**src/rtl/pwm_multi.sv**
```systemverilog
// ============================================================================
// Module   : pwm_multi
// Purpose  : Multi-channel PWM generator. One shared period counter drives
//            CHANNELS compare outputs. Period and duty values are
//            double-buffered and reload only at frame boundaries. A one-cycle
//            wrap pulse marks the last cycle of each frame.
// Options  : Define PWM_CENTER_ALIGN_EN to add the io_center input, which
//            selects triangle (center-aligned) counting.
// Revision : 1.0 - initial release
// ============================================================================
`default_nettype none

module pwm_multi #(
  parameter int WIDTH    = 8,
  parameter int CHANNELS = 4
) (
  input  logic                      clock,
  input  logic                      reset,
  input  logic                      io_en,
  input  logic [WIDTH-1:0]          io_periodCounter,
  input  logic [CHANNELS*WIDTH-1:0] io_dutyCicle,
  input  logic [CHANNELS-1:0]       io_chEn,
`ifdef PWM_CENTER_ALIGN_EN
  input  logic                      io_center,
`endif
  output logic [CHANNELS-1:0]       io_out,
  output logic [WIDTH-1:0]          io_contador,
  output logic                      io_wrap
);

  localparam logic [WIDTH-1:0] c_ZERO = '0;
  localparam logic [WIDTH-1:0] c_ONE  = WIDTH'(1);
  localparam logic [WIDTH-1:0] c_TWO  = WIDTH'(2);

  // Active (shadow) state
  logic [WIDTH-1:0]          r_cnt;
  logic [WIDTH-1:0]          r_per;
  logic [CHANNELS*WIDTH-1:0] r_duty;

  // Next-state values
  logic [WIDTH-1:0]          w_cnt_nxt;
  logic [WIDTH-1:0]          w_per_nxt;
  logic [CHANNELS*WIDTH-1:0] w_duty_nxt;

  logic w_running;
  logic w_at_end;
  logic w_reload;

`ifdef PWM_CENTER_ALIGN_EN
  logic r_center;
  logic r_dir;        // 1 = counting down in triangle mode
  logic w_center_nxt;
  logic w_dir_nxt;
  logic w_tri;        // triangle counting active for this frame
  assign w_tri = r_center && (r_per >= c_TWO);
`endif

  assign w_running = io_en && (r_per != c_ZERO);

  // Frame end: top of the ramp in edge mode, down-count cnt==2 in triangle
  // mode (for per_act==2 the peak is also the down-count 2).
  always_comb begin
    w_at_end = (r_cnt == r_per);
`ifdef PWM_CENTER_ALIGN_EN
    if (w_tri) begin
      w_at_end = (r_cnt == c_TWO) && (r_dir || (r_per == c_TWO));
    end
`endif
  end

  assign w_reload = w_running && ((r_cnt == c_ZERO) || w_at_end);

  // Next-state: idle tracks inputs, boundaries reload shadows, else count
  always_comb begin
    w_cnt_nxt  = r_cnt;
    w_per_nxt  = r_per;
    w_duty_nxt = r_duty;
`ifdef PWM_CENTER_ALIGN_EN
    w_center_nxt = r_center;
    w_dir_nxt    = r_dir;
`endif
    if (!w_running || w_reload) begin
      w_per_nxt  = io_periodCounter;
      w_duty_nxt = io_dutyCicle;
`ifdef PWM_CENTER_ALIGN_EN
      w_center_nxt = io_center;
      w_dir_nxt    = 1'b0;
`endif
      // A new period of zero means the next frame is idle: keep cnt at 0 so
      // no channel sees a spurious compare hit.
      if (w_running && (io_periodCounter != c_ZERO)) begin
        w_cnt_nxt = c_ONE;
      end else begin
        w_cnt_nxt = c_ZERO;
      end
    end else begin
`ifdef PWM_CENTER_ALIGN_EN
      if (w_tri && r_dir) begin
        w_cnt_nxt = r_cnt - c_ONE;
      end else if (w_tri && (r_cnt == r_per)) begin
        w_dir_nxt = 1'b1;
        w_cnt_nxt = r_cnt - c_ONE;
      end else begin
        w_cnt_nxt = r_cnt + c_ONE;
      end
`else
      w_cnt_nxt = r_cnt + c_ONE;
`endif
    end
  end

  // State register with synchronous reset taking priority
  always_ff @(posedge clock) begin
    if (reset) begin
      r_cnt  <= c_ZERO;
      r_per  <= c_ZERO;
      r_duty <= '0;
`ifdef PWM_CENTER_ALIGN_EN
      r_center <= 1'b0;
      r_dir    <= 1'b0;
`endif
    end else begin
      r_cnt  <= w_cnt_nxt;
      r_per  <= w_per_nxt;
      r_duty <= w_duty_nxt;
`ifdef PWM_CENTER_ALIGN_EN
      r_center <= w_center_nxt;
      r_dir    <= w_dir_nxt;
`endif
    end
  end

  assign io_contador = r_cnt;
  assign io_wrap     = w_running && w_at_end;

  // Per-channel compare, gated combinationally by the enables
  generate
    for (genvar gi = 0; gi < CHANNELS; gi++) begin : g_ch
      assign io_out[gi] = io_en && io_chEn[gi] && (r_cnt != c_ZERO) &&
                          (r_cnt <= r_duty[gi*WIDTH +: WIDTH]);
    end
  endgenerate

endmodule

`default_nettype wire

```
**config.mk**
```make
export PLATFORM = ihp-sg13g2
export DESIGN_NAME = pwm_multi
export DESIGN_NICKNAME = d
export VERILOG_FILES = /design/src/rtl/pwm_multi.sv
export SDC_FILE = /design/constraint.sdc
export NUM_CORES = 1
export LEC_CHECK = 0
export BUFFER_PORTS_ARGS = -buffer_cell sg13g2_buf_4
export CAP_MARGIN = 20
export CELL_PAD_IN_SITES_DETAIL_PLACEMENT = 1
export CELL_PAD_IN_SITES_GLOBAL_PLACEMENT = 1
export CORE_UTILIZATION = 40
export CTS_CLUSTER_SIZE = 5
export DETAILED_ROUTE_END_ITERATION = 6
export PLACE_DENSITY = 0.82
export SYNTH_ARGS = -nofsm -noshare
export SYNTH_HDL_FRONTEND = slang
export SYNTH_SLANG_ARGS = --single-unit
```
**constraint.sdc**
```tcl
create_clock -name clock -period 2.33 [get_ports clock]
set_clock_uncertainty 0.05 [all_clocks]
set_input_delay 0.3495 -clock clock [delete_from_list [all_inputs] [get_ports clock]]
set_output_delay 0.3495 -clock clock [all_outputs]
set_load 0.02 [all_outputs]
```
* After elaboration in Yosys (flattened, before gate mapping)
Cells that the tools add are included.
Word-level totals: input port bits 47, logic and storage cells 34, register bits 48, output and inout bits 13
Operators by class: multiplexer cells 2, $lt $le $gt $ge 4, equal/unequal tests 1, reductions and logical operators 23, $add $sub $neg 1
Operators by type and width (count):
- <= comparator 8 bit | 4
- nonzero test 8 bit | 3
- logical AND 1 bit | 16
- adder 8 x 1 -> 8 bit (second input constant) | 1
- equality test 8 bit | 1
- zero test 8 bit | 1
- 2-to-1 mux 8 bit | 1
- logical OR 1 bit | 2
- zero test 1 bit | 1
- 2-to-1 mux 1 bit | 1

* Longest topological paths before layout
Gate-level depths: netlist (run 1).
word-level depth 5, gate-level depth with buffers 8

* Worst setup path after synthesis (run 1)
No wires, ideal clock.
kind register to output, start register r_cnt[0], in the netlist io_contador[0], end output io_out[0], cell stages (with the launch flop) 7, data arrival time 1152 ps, slack 778 ps, path buffers 1, cells stage by stage dfrbpq_1 buf_8 nor4_1 a21oi_1 and4_1 o21ai_1 nand4_1
On the way: cells in the longest elaborated chain, start to end 3
Ends and longest elaborated chain:
- from (decl) | RTL line 36 | logic [WIDTH-1:0] r_cnt;
- from (signal assigned) | RTL line 115 | r_cnt <= c_ZERO;
- from (signal assigned) | RTL line 123 | r_cnt <= w_cnt_nxt;
- parallel branches: the longest is 2 deep, another holds <= comparator 8 bit
- logical AND 1 bit (*) | RTL line 139 | assign io_out[gi] = io_en && io_chEn[gi] && (r_cnt != c_ZERO) &&
- to (decl) | RTL line 26 | output logic [CHANNELS-1:0] io_out,
Every way passes the cells marked *.

* Worst setup path after layout (run 1)
start register r_cnt[7], in the netlist io_contador[7], end output io_out[0]
Same word-level chain as after synthesis.

==> results of run 1 <==
[area by class of cell]
| class | instances | area [sq um] | share of cell area (%) |
|---|---|---|---|
| timing repair buffer | 88 | 1070 | 16.3 |
| sequential | 48 | 2350 | 35.9 |
| multi-input combinational | 266 | 2590 | 39.6 |
| clock buffer | 9 | 131 | 1.99 |
| tie | 48 | 348 | 5.32 |
| inverter | 11 | 59.9 | 0.914 |
[through the flow]
stage / setup WS, ns / hold WS (ns) / total power, mW
after CTS: 0.319 / 0.221 / 1.75
final: 0.312 / 0.231 / 1.73
after floorplan: 0.778 / 0.223 / 1.33
after global routing: 0.207 / 0.217 / 1.81
after detailed placement: 0.589 / 0.242 / 1.42
after global placement: 0.634 / 0.235 / 1.41
[power breakdown]
part / switching [mW] / internal (mW)
combinational: 0.0963 / 0.114
clock: 0.188 / 0.142
sequential: 0.0289 / 1.16
[state kept, by name, indices dropped and copies added (netlist names)]
signal	cells
io_contador	8
r_duty	32
r_per	8
[layout by cell type, fill, tap and decap left out]
| cell type | netlist | layout |
|---|---|---|
| and3_1 | 1 | 1 |
| nand2b_2 | 1 | 1 |
| nor4_2 | 2 | 2 |
| nor3_1 | 3 | 3 |
| o21ai_1 | 9 | 9 |
| nand2b_1 | 58 | 58 |
| dfrbpq_1 | 48 | 48 |
| inv_1 | 11 | 11 |
| tiehi | 1 | 48 |
| and4_1 | 3 | 3 |
| nand3_1 | 6 | 6 |
| xor2_1 | 14 | 14 |
| a21o_1 | 3 | 3 |
| nand3b_1 | 4 | 4 |
| or3_1 | 1 | 1 |
| or2_1 | 1 | 1 |
| buf_1 | 9 | 29 |
| nor2b_1 | 18 | 18 |
| xnor2_1 | 11 | 11 |
| nor2_1 | 14 | 14 |
| nor4_1 | 10 | 10 |
| buf_4 | 1 | 68 |
| mux2_1 | 1 | 1 |
| nand2_1 | 47 | 47 |
| nand4_1 | 4 | 4 |
| a22oi_1 | 2 | 2 |
| a21oi_1 | 46 | 46 |
| a221oi_1 | 7 | 7 |
[kinds of logic after synthesis]
family,share of synthesized area (%)
buffers and inverters,5.41
other,0.139
multiplexers,0.347
AND/OR/NAND/NOR,29.7
flip-flops,44.9
XOR/XNOR,6.93
AO/OA/AOI/OAI,12.6
[Yosys cell counts (all sizes together) (2+ instances only)]
cell     n  area, sq um
nand3b   4         50.8
xor2    14          203
a221oi   7          102
nor2b   18          163
a21oi   46          417
a22oi    2         21.7
nor2    14          102
nand2   47          341
nand2b  59          541
and4     3         43.5
a21o     3         38.1
dfrbpq  48         2350
nand4    4         43.5
o21ai    9         81.6
nor4    12          152
xnor2   11          160
inv     11         59.9
nor3     3         27.2
buf     21          223
nand3    6         54.4
[layer usage]
metal | up-vias | GRT usage (%) | part of all wire (%)
Metal2 | 1140 | 18.7 | 57
Metal4 | 0 | 0 | 0.90
Metal3 | 31 | 11.4 | 43
Metal1 | 1402 | - | -
Metal5 | - | 0 | 0
[final timing paths]
kind                  startpoint         end  slack, ns
hold / removal             reset  r_duty[25]       0.23
hold reg to reg       r_duty[29]  r_duty[29]       0.25
setup reg to reg  io_contador[1]  r_duty[24]       0.64
setup / recovery  io_contador[7]   io_out[0]       0.31
==> run_results.csv, run 1 <==
group,metric,value,unit
status,outcome,"finished, final reports clean",
clocking,cts_hold_buf,0,
route,wirelength,11400,um
floorplan,initial_core_util,42.0,%
finish,stdcell_count,470,
clocking,clockBufferDepth,2,
finish,drive_gt1_share,15.1,%
place,dp.cells,461,
timing,drv_fanout,0,
synthesis,yosysSeqAreaShare,44.9,%
place,dpl-instance-area,0.00642,sq mm
place,hpwlAfterDp,9260,um
timing,min_period_over_period,86.6,%
timing,maxSlewViolCount,0,
route,ant_nets,0,
route,dr.first_iter.drc_count,154,
clocking,post-cts-setup-buffers,0,
synthesis,yosys_warnings,1,
grt,grt_max_degree,9,
pwr,power_density,265,mW/mm^2
pwr,leakagePower,352,nW
floorplan,fp.dieH,149,um
clocking,cts_tree,"built",
min_path,hold_class,"in2reg",
floorplan,core,0.0125,sq mm
timing,fmax,495,MHz
synthesis,synthDistinctLibCells,30,
grt,grt_first_pass_wirelength,18500,um
route,vias_per_cell,5.47,
finish,antenna_cells,0,
critical_path,worstPathMaxFanout,7,
min_path,hold_depth,2,
critical_path,crit_path_cell_trace,"nor4_1 -> a21oi_1 -> and4_1 -> o21ai_1 -> nand4_1 -> buf_4",
clocking,path_clk_slew,0.05,ns
finish,area_growth,25.1,%
critical_path,critPathKind,"reg2out",
route,wl_metal3,4870,um
critical_path,cp-end-kind,"output pin",
floorplan,pin_count,60,
finish,fin_util,52.5,%
grt,grtUsageTotal,7.32,%
clocking,cts.sinks,48,
route,routedWlPerCell,24.4,um
critical_path,cp.required,1.93,ns
place,place.gp.congestion,0.505,
critical_path,worstSetupPathDepth,6,
timing,finalSetupViolations,0,
timing,post-route-min-period,2.02,ns
clocking,cts_root_buf,"buf_4",
floorplan,rows,29,
synthesis,synth.avg_cell_area,15.1,sq um
route,wl_metal4,103,um
clocking,cts.repair.resized,0,
route,vias,2573,
clocking,htreeDepth,3,
synthesis,syn_area,0.00524,sq mm
critical_path,worstPathArrival,1.62,ns
finish,final_area,0.00655,sq mm
route,drtPass1Iterations,4,
grt,grt.overflow.total,0,
floorplan,dieArea,0.0223,sq mm
route,wirelength_metal2,6470,um
timing,rsz0062_at_grt,"no",
clocking,clk_latency,0.23,ns
finish,fillers,901,
finish,nets,519,
critical_path,critPathLaunchType,"flip-flop",
timing,tns,0,ns
floorplan,n_tap_cell,0,
grt,grt_pass1_vias,2877,
critical_path,cpMaxStageDelayCell,"a21oi_1",
critical_path,path_buf_inv,1,
timing,slew_headroom,86.2,%
floorplan,die_x,149,um
grt,grt_antenna_before_repair,0,
critical_path,critPathMaxStageDelay,0.30,ns
critical_path,worstRegToRegCells,9,
critical_path,critPathTopFamily,"simple AND/OR/NAND/NOR gates",
pwr,vdd_ir_drop_max,0.00437,V
clocking,cts_buffers,9,
synthesis,synth_top_flop_cell,"dfrbpq_1",
flow_run,drv_cap,0,
synthesis,ys_seq_elements,48,
place,io_buffers,59,
route,route.detailed.drc,0,
synthesis,synthCells,347,
timing,finalHoldViolCount,0,
timing,tightestPinTransition,0.346,ns
Note: power is estimated with default switching activity, not from simulation.
==> run 2: changes to the inputs <==
--- a/constraint.sdc
+++ b/constraint.sdc
@@ -4,2 +4,2 @@
 set_output_delay 0.3495 -clock clock [all_outputs]
-set_load 0.02 [all_outputs]
+set_load 0.1 [all_outputs]
==> run 2 against run 1 <==
Core utilization is 0.38 points higher; non-clock buffer count fell by 1; final cell count rose by 1.1%; highest routed layer is now Metal5; sequential power is essentially flat; worst hold slack worse by 0.029 ns; largest cell class unchanged.
==> run_results.csv, run 2 (synthesized netlist as in run 1, its figures left out) <==
group,metric,value,unit
pwr,power_density,271,mW/mm^2
clocking,cts_hold_buf,0,
finish,nets,518,
timing,fmax,497,MHz
clocking,clockBufferDepth,2,
grt,grt_antenna_before_repair,0,
critical_path,r2r_end,"r_duty[21]",
min_path,hold_depth,2,
route,vias,2600,
pwr,leakagePower,354,nW
floorplan,n_tap_cell,0,
route,ant_nets,0,
floorplan,core,0.0125,sq mm
finish,mostFrequentLayoutCells,"68 x buf_4, 58 x nand2b_1, 48 x tiehi, 47 x nand2_1, 46 x a21oi_1",
floorplan,dieArea,0.0223,sq mm
pwr,vdd_ir_drop_max,0.00377,V
route,vias_per_cell,5.47,
finish,fillers,874,
clocking,cts.repair.resized,0,
flow_run,drv_cap,0,
floorplan,fp.dieH,149,um
clocking,cts_tree,"built",
finish,ff_latch_area,0.00236,sq mm
critical_path,critPathKind,"reg2out",
grt,grt_first_pass_wirelength,18600,um
route,route.detailed.drc,0,
critical_path,r2r_setup_slack,0.42,ns
critical_path,cpMaxStageDelayCell,"dfrbpq_1",
route,routed.top_layer,"Metal5",
route,wl_metal4,353,um
clocking,path_clk_slew,0.05,ns
route,wirelength_metal2,6800,um
place,hpwlAfterDp,9660,um
floorplan,pin_count,60,
critical_path,crit_path_cell_trace,"nor4_1 -> a21oi_1 -> and4_1 -> o21ai_1 -> nand4_1 -> buf_4",
timing,drv_fanout,0,
finish,antenna_cells,0,
floorplan,initial_core_util,42.0,%
grt,grt.overflow.total,0,
finish,area_growth,26.0,%
floorplan,rows,29,
timing,post-route-min-period,2.01,ns
timing,maxSlewViolCount,0,
place,place.gp.congestion,0.512,
grt,grtUsageTotal,7.49,%
route,routedWlPerCell,24.9,um
place,place_ws,0.449,ns
route,dr.first_iter.drc_count,192,
place,dp.cells,460,
clocking,clk_latency,0.24,ns
min_path,hold_class,"in2reg",
finish,multi_input_area,0.00259,sq mm
critical_path,startpoint,"io_contador[7]",
finish,final_common_cell,"buf_4",
timing,min_period_over_period,86.3,%
critical_path,cp-end-kind,"output pin",
finish,largest-register,"r_duty",
critical_path,worstSetupPathDepth,6,
floorplan,die_x,149,um
place,io_buffers,59,
grt,grt_pass1_vias,2784,
timing,finalHoldViolCount,0,
timing,tightestPinTransition,0.325,ns
clocking,post-cts-setup-buffers,0,
finish,drive_gt1_share,16.2,%
clocking,cts_buffers,9,
pwr,power,1.79,mW
timing,rsz0062_at_grt,"no",
critical_path,cp.required,1.93,ns
finish,largest_reg_flops,32,
critical_path,worstPathMaxFanout,7,
critical_path,crit_end,"io_out[0]",
timing,finalSetupViolations,0,
critical_path,path_buf_inv,1,
timing,tns,0,ns
critical_path,critPathMaxStageDelay,0.29,ns
critical_path,worstRegToRegCells,9,
clocking,htreeDepth,3,
finish,stdcell_count,475,
critical_path,reg2reg_from,"io_contador[3]",
route,wl_metal3,4660,um
critical_path,worstPathArrival,1.61,ns
status,outcome,"finished, final reports clean",
route,drtPass1Iterations,4,
timing,slew_headroom,87.0,%
timing,setup_ws,0.319,ns
critical_path,critPathLaunchType,"flip-flop",
clocking,cts_root_buf,"buf_4",
critical_path,critPathTopFamily,"simple AND/OR/NAND/NOR gates",
route,wirelength,11800,um
clocking,cts.sinks,48,
grt,grt_max_degree,9,
## run 2: worst min path at each step
stage	start	endpoint
after detailed placement	r_duty[29]	r_duty[29]
after CTS	reset	r_duty[20]
after global routing	reset	r_duty[20]
final	reset	r_duty[20]
after global placement	r_duty[27]	r_duty[27]
after floorplan	r_duty[21]	r_duty[21]
## run 2: worst reg2reg max path, stage by stage (launching register included)
cell      delay, ns
dfrbpq_2       0.23
buf_1          0.25
xor2_1         0.20
nor4_2         0.08
a221oi_1       0.26
buf_1          0.19
buf_1          0.18
buf_1          0.19
nand2_1        0.10
a21oi_1        0.07
## run 2: stage by stage
step | hold WS [ns] | cell area (sq um) | util (%)
final | 0.201 | 6600 | 52.9
after global routing | 0.167 | 6600 | 52.9
after CTS | 0.190 | 6600 | 52.9
after detailed placement | 0.243 | 6420 | 51.5
after global placement | 0.239 | 6420 | 51.5
after floorplan | 0.223 | 5590 | -
## run 2: layer usage
layer | vias up | track usage [%]
Metal5 | - | 0
Metal4 | 2 | 0.268
Metal3 | 58 | 10.9
Metal2 | 1135 | 19.8
Metal1 | 1405 | -
## run 2: final cells by class
class / instances / area share, %
Multi-Input combinational cell: 266 / 39.3
Inverter: 11 / 0.907
Tie cell: 48 / 5.28
Sequential cell: 48 / 35.8
Clock buffer: 15 / 2.64
Timing Repair Buffer: 87 / 16.1
## run 2: where the power goes
part	switching, mW	internal (mW)
registers	0.0276	1.17
clock network	0.194	0.171
logic	0.116	0.114
total	0.337	1.45
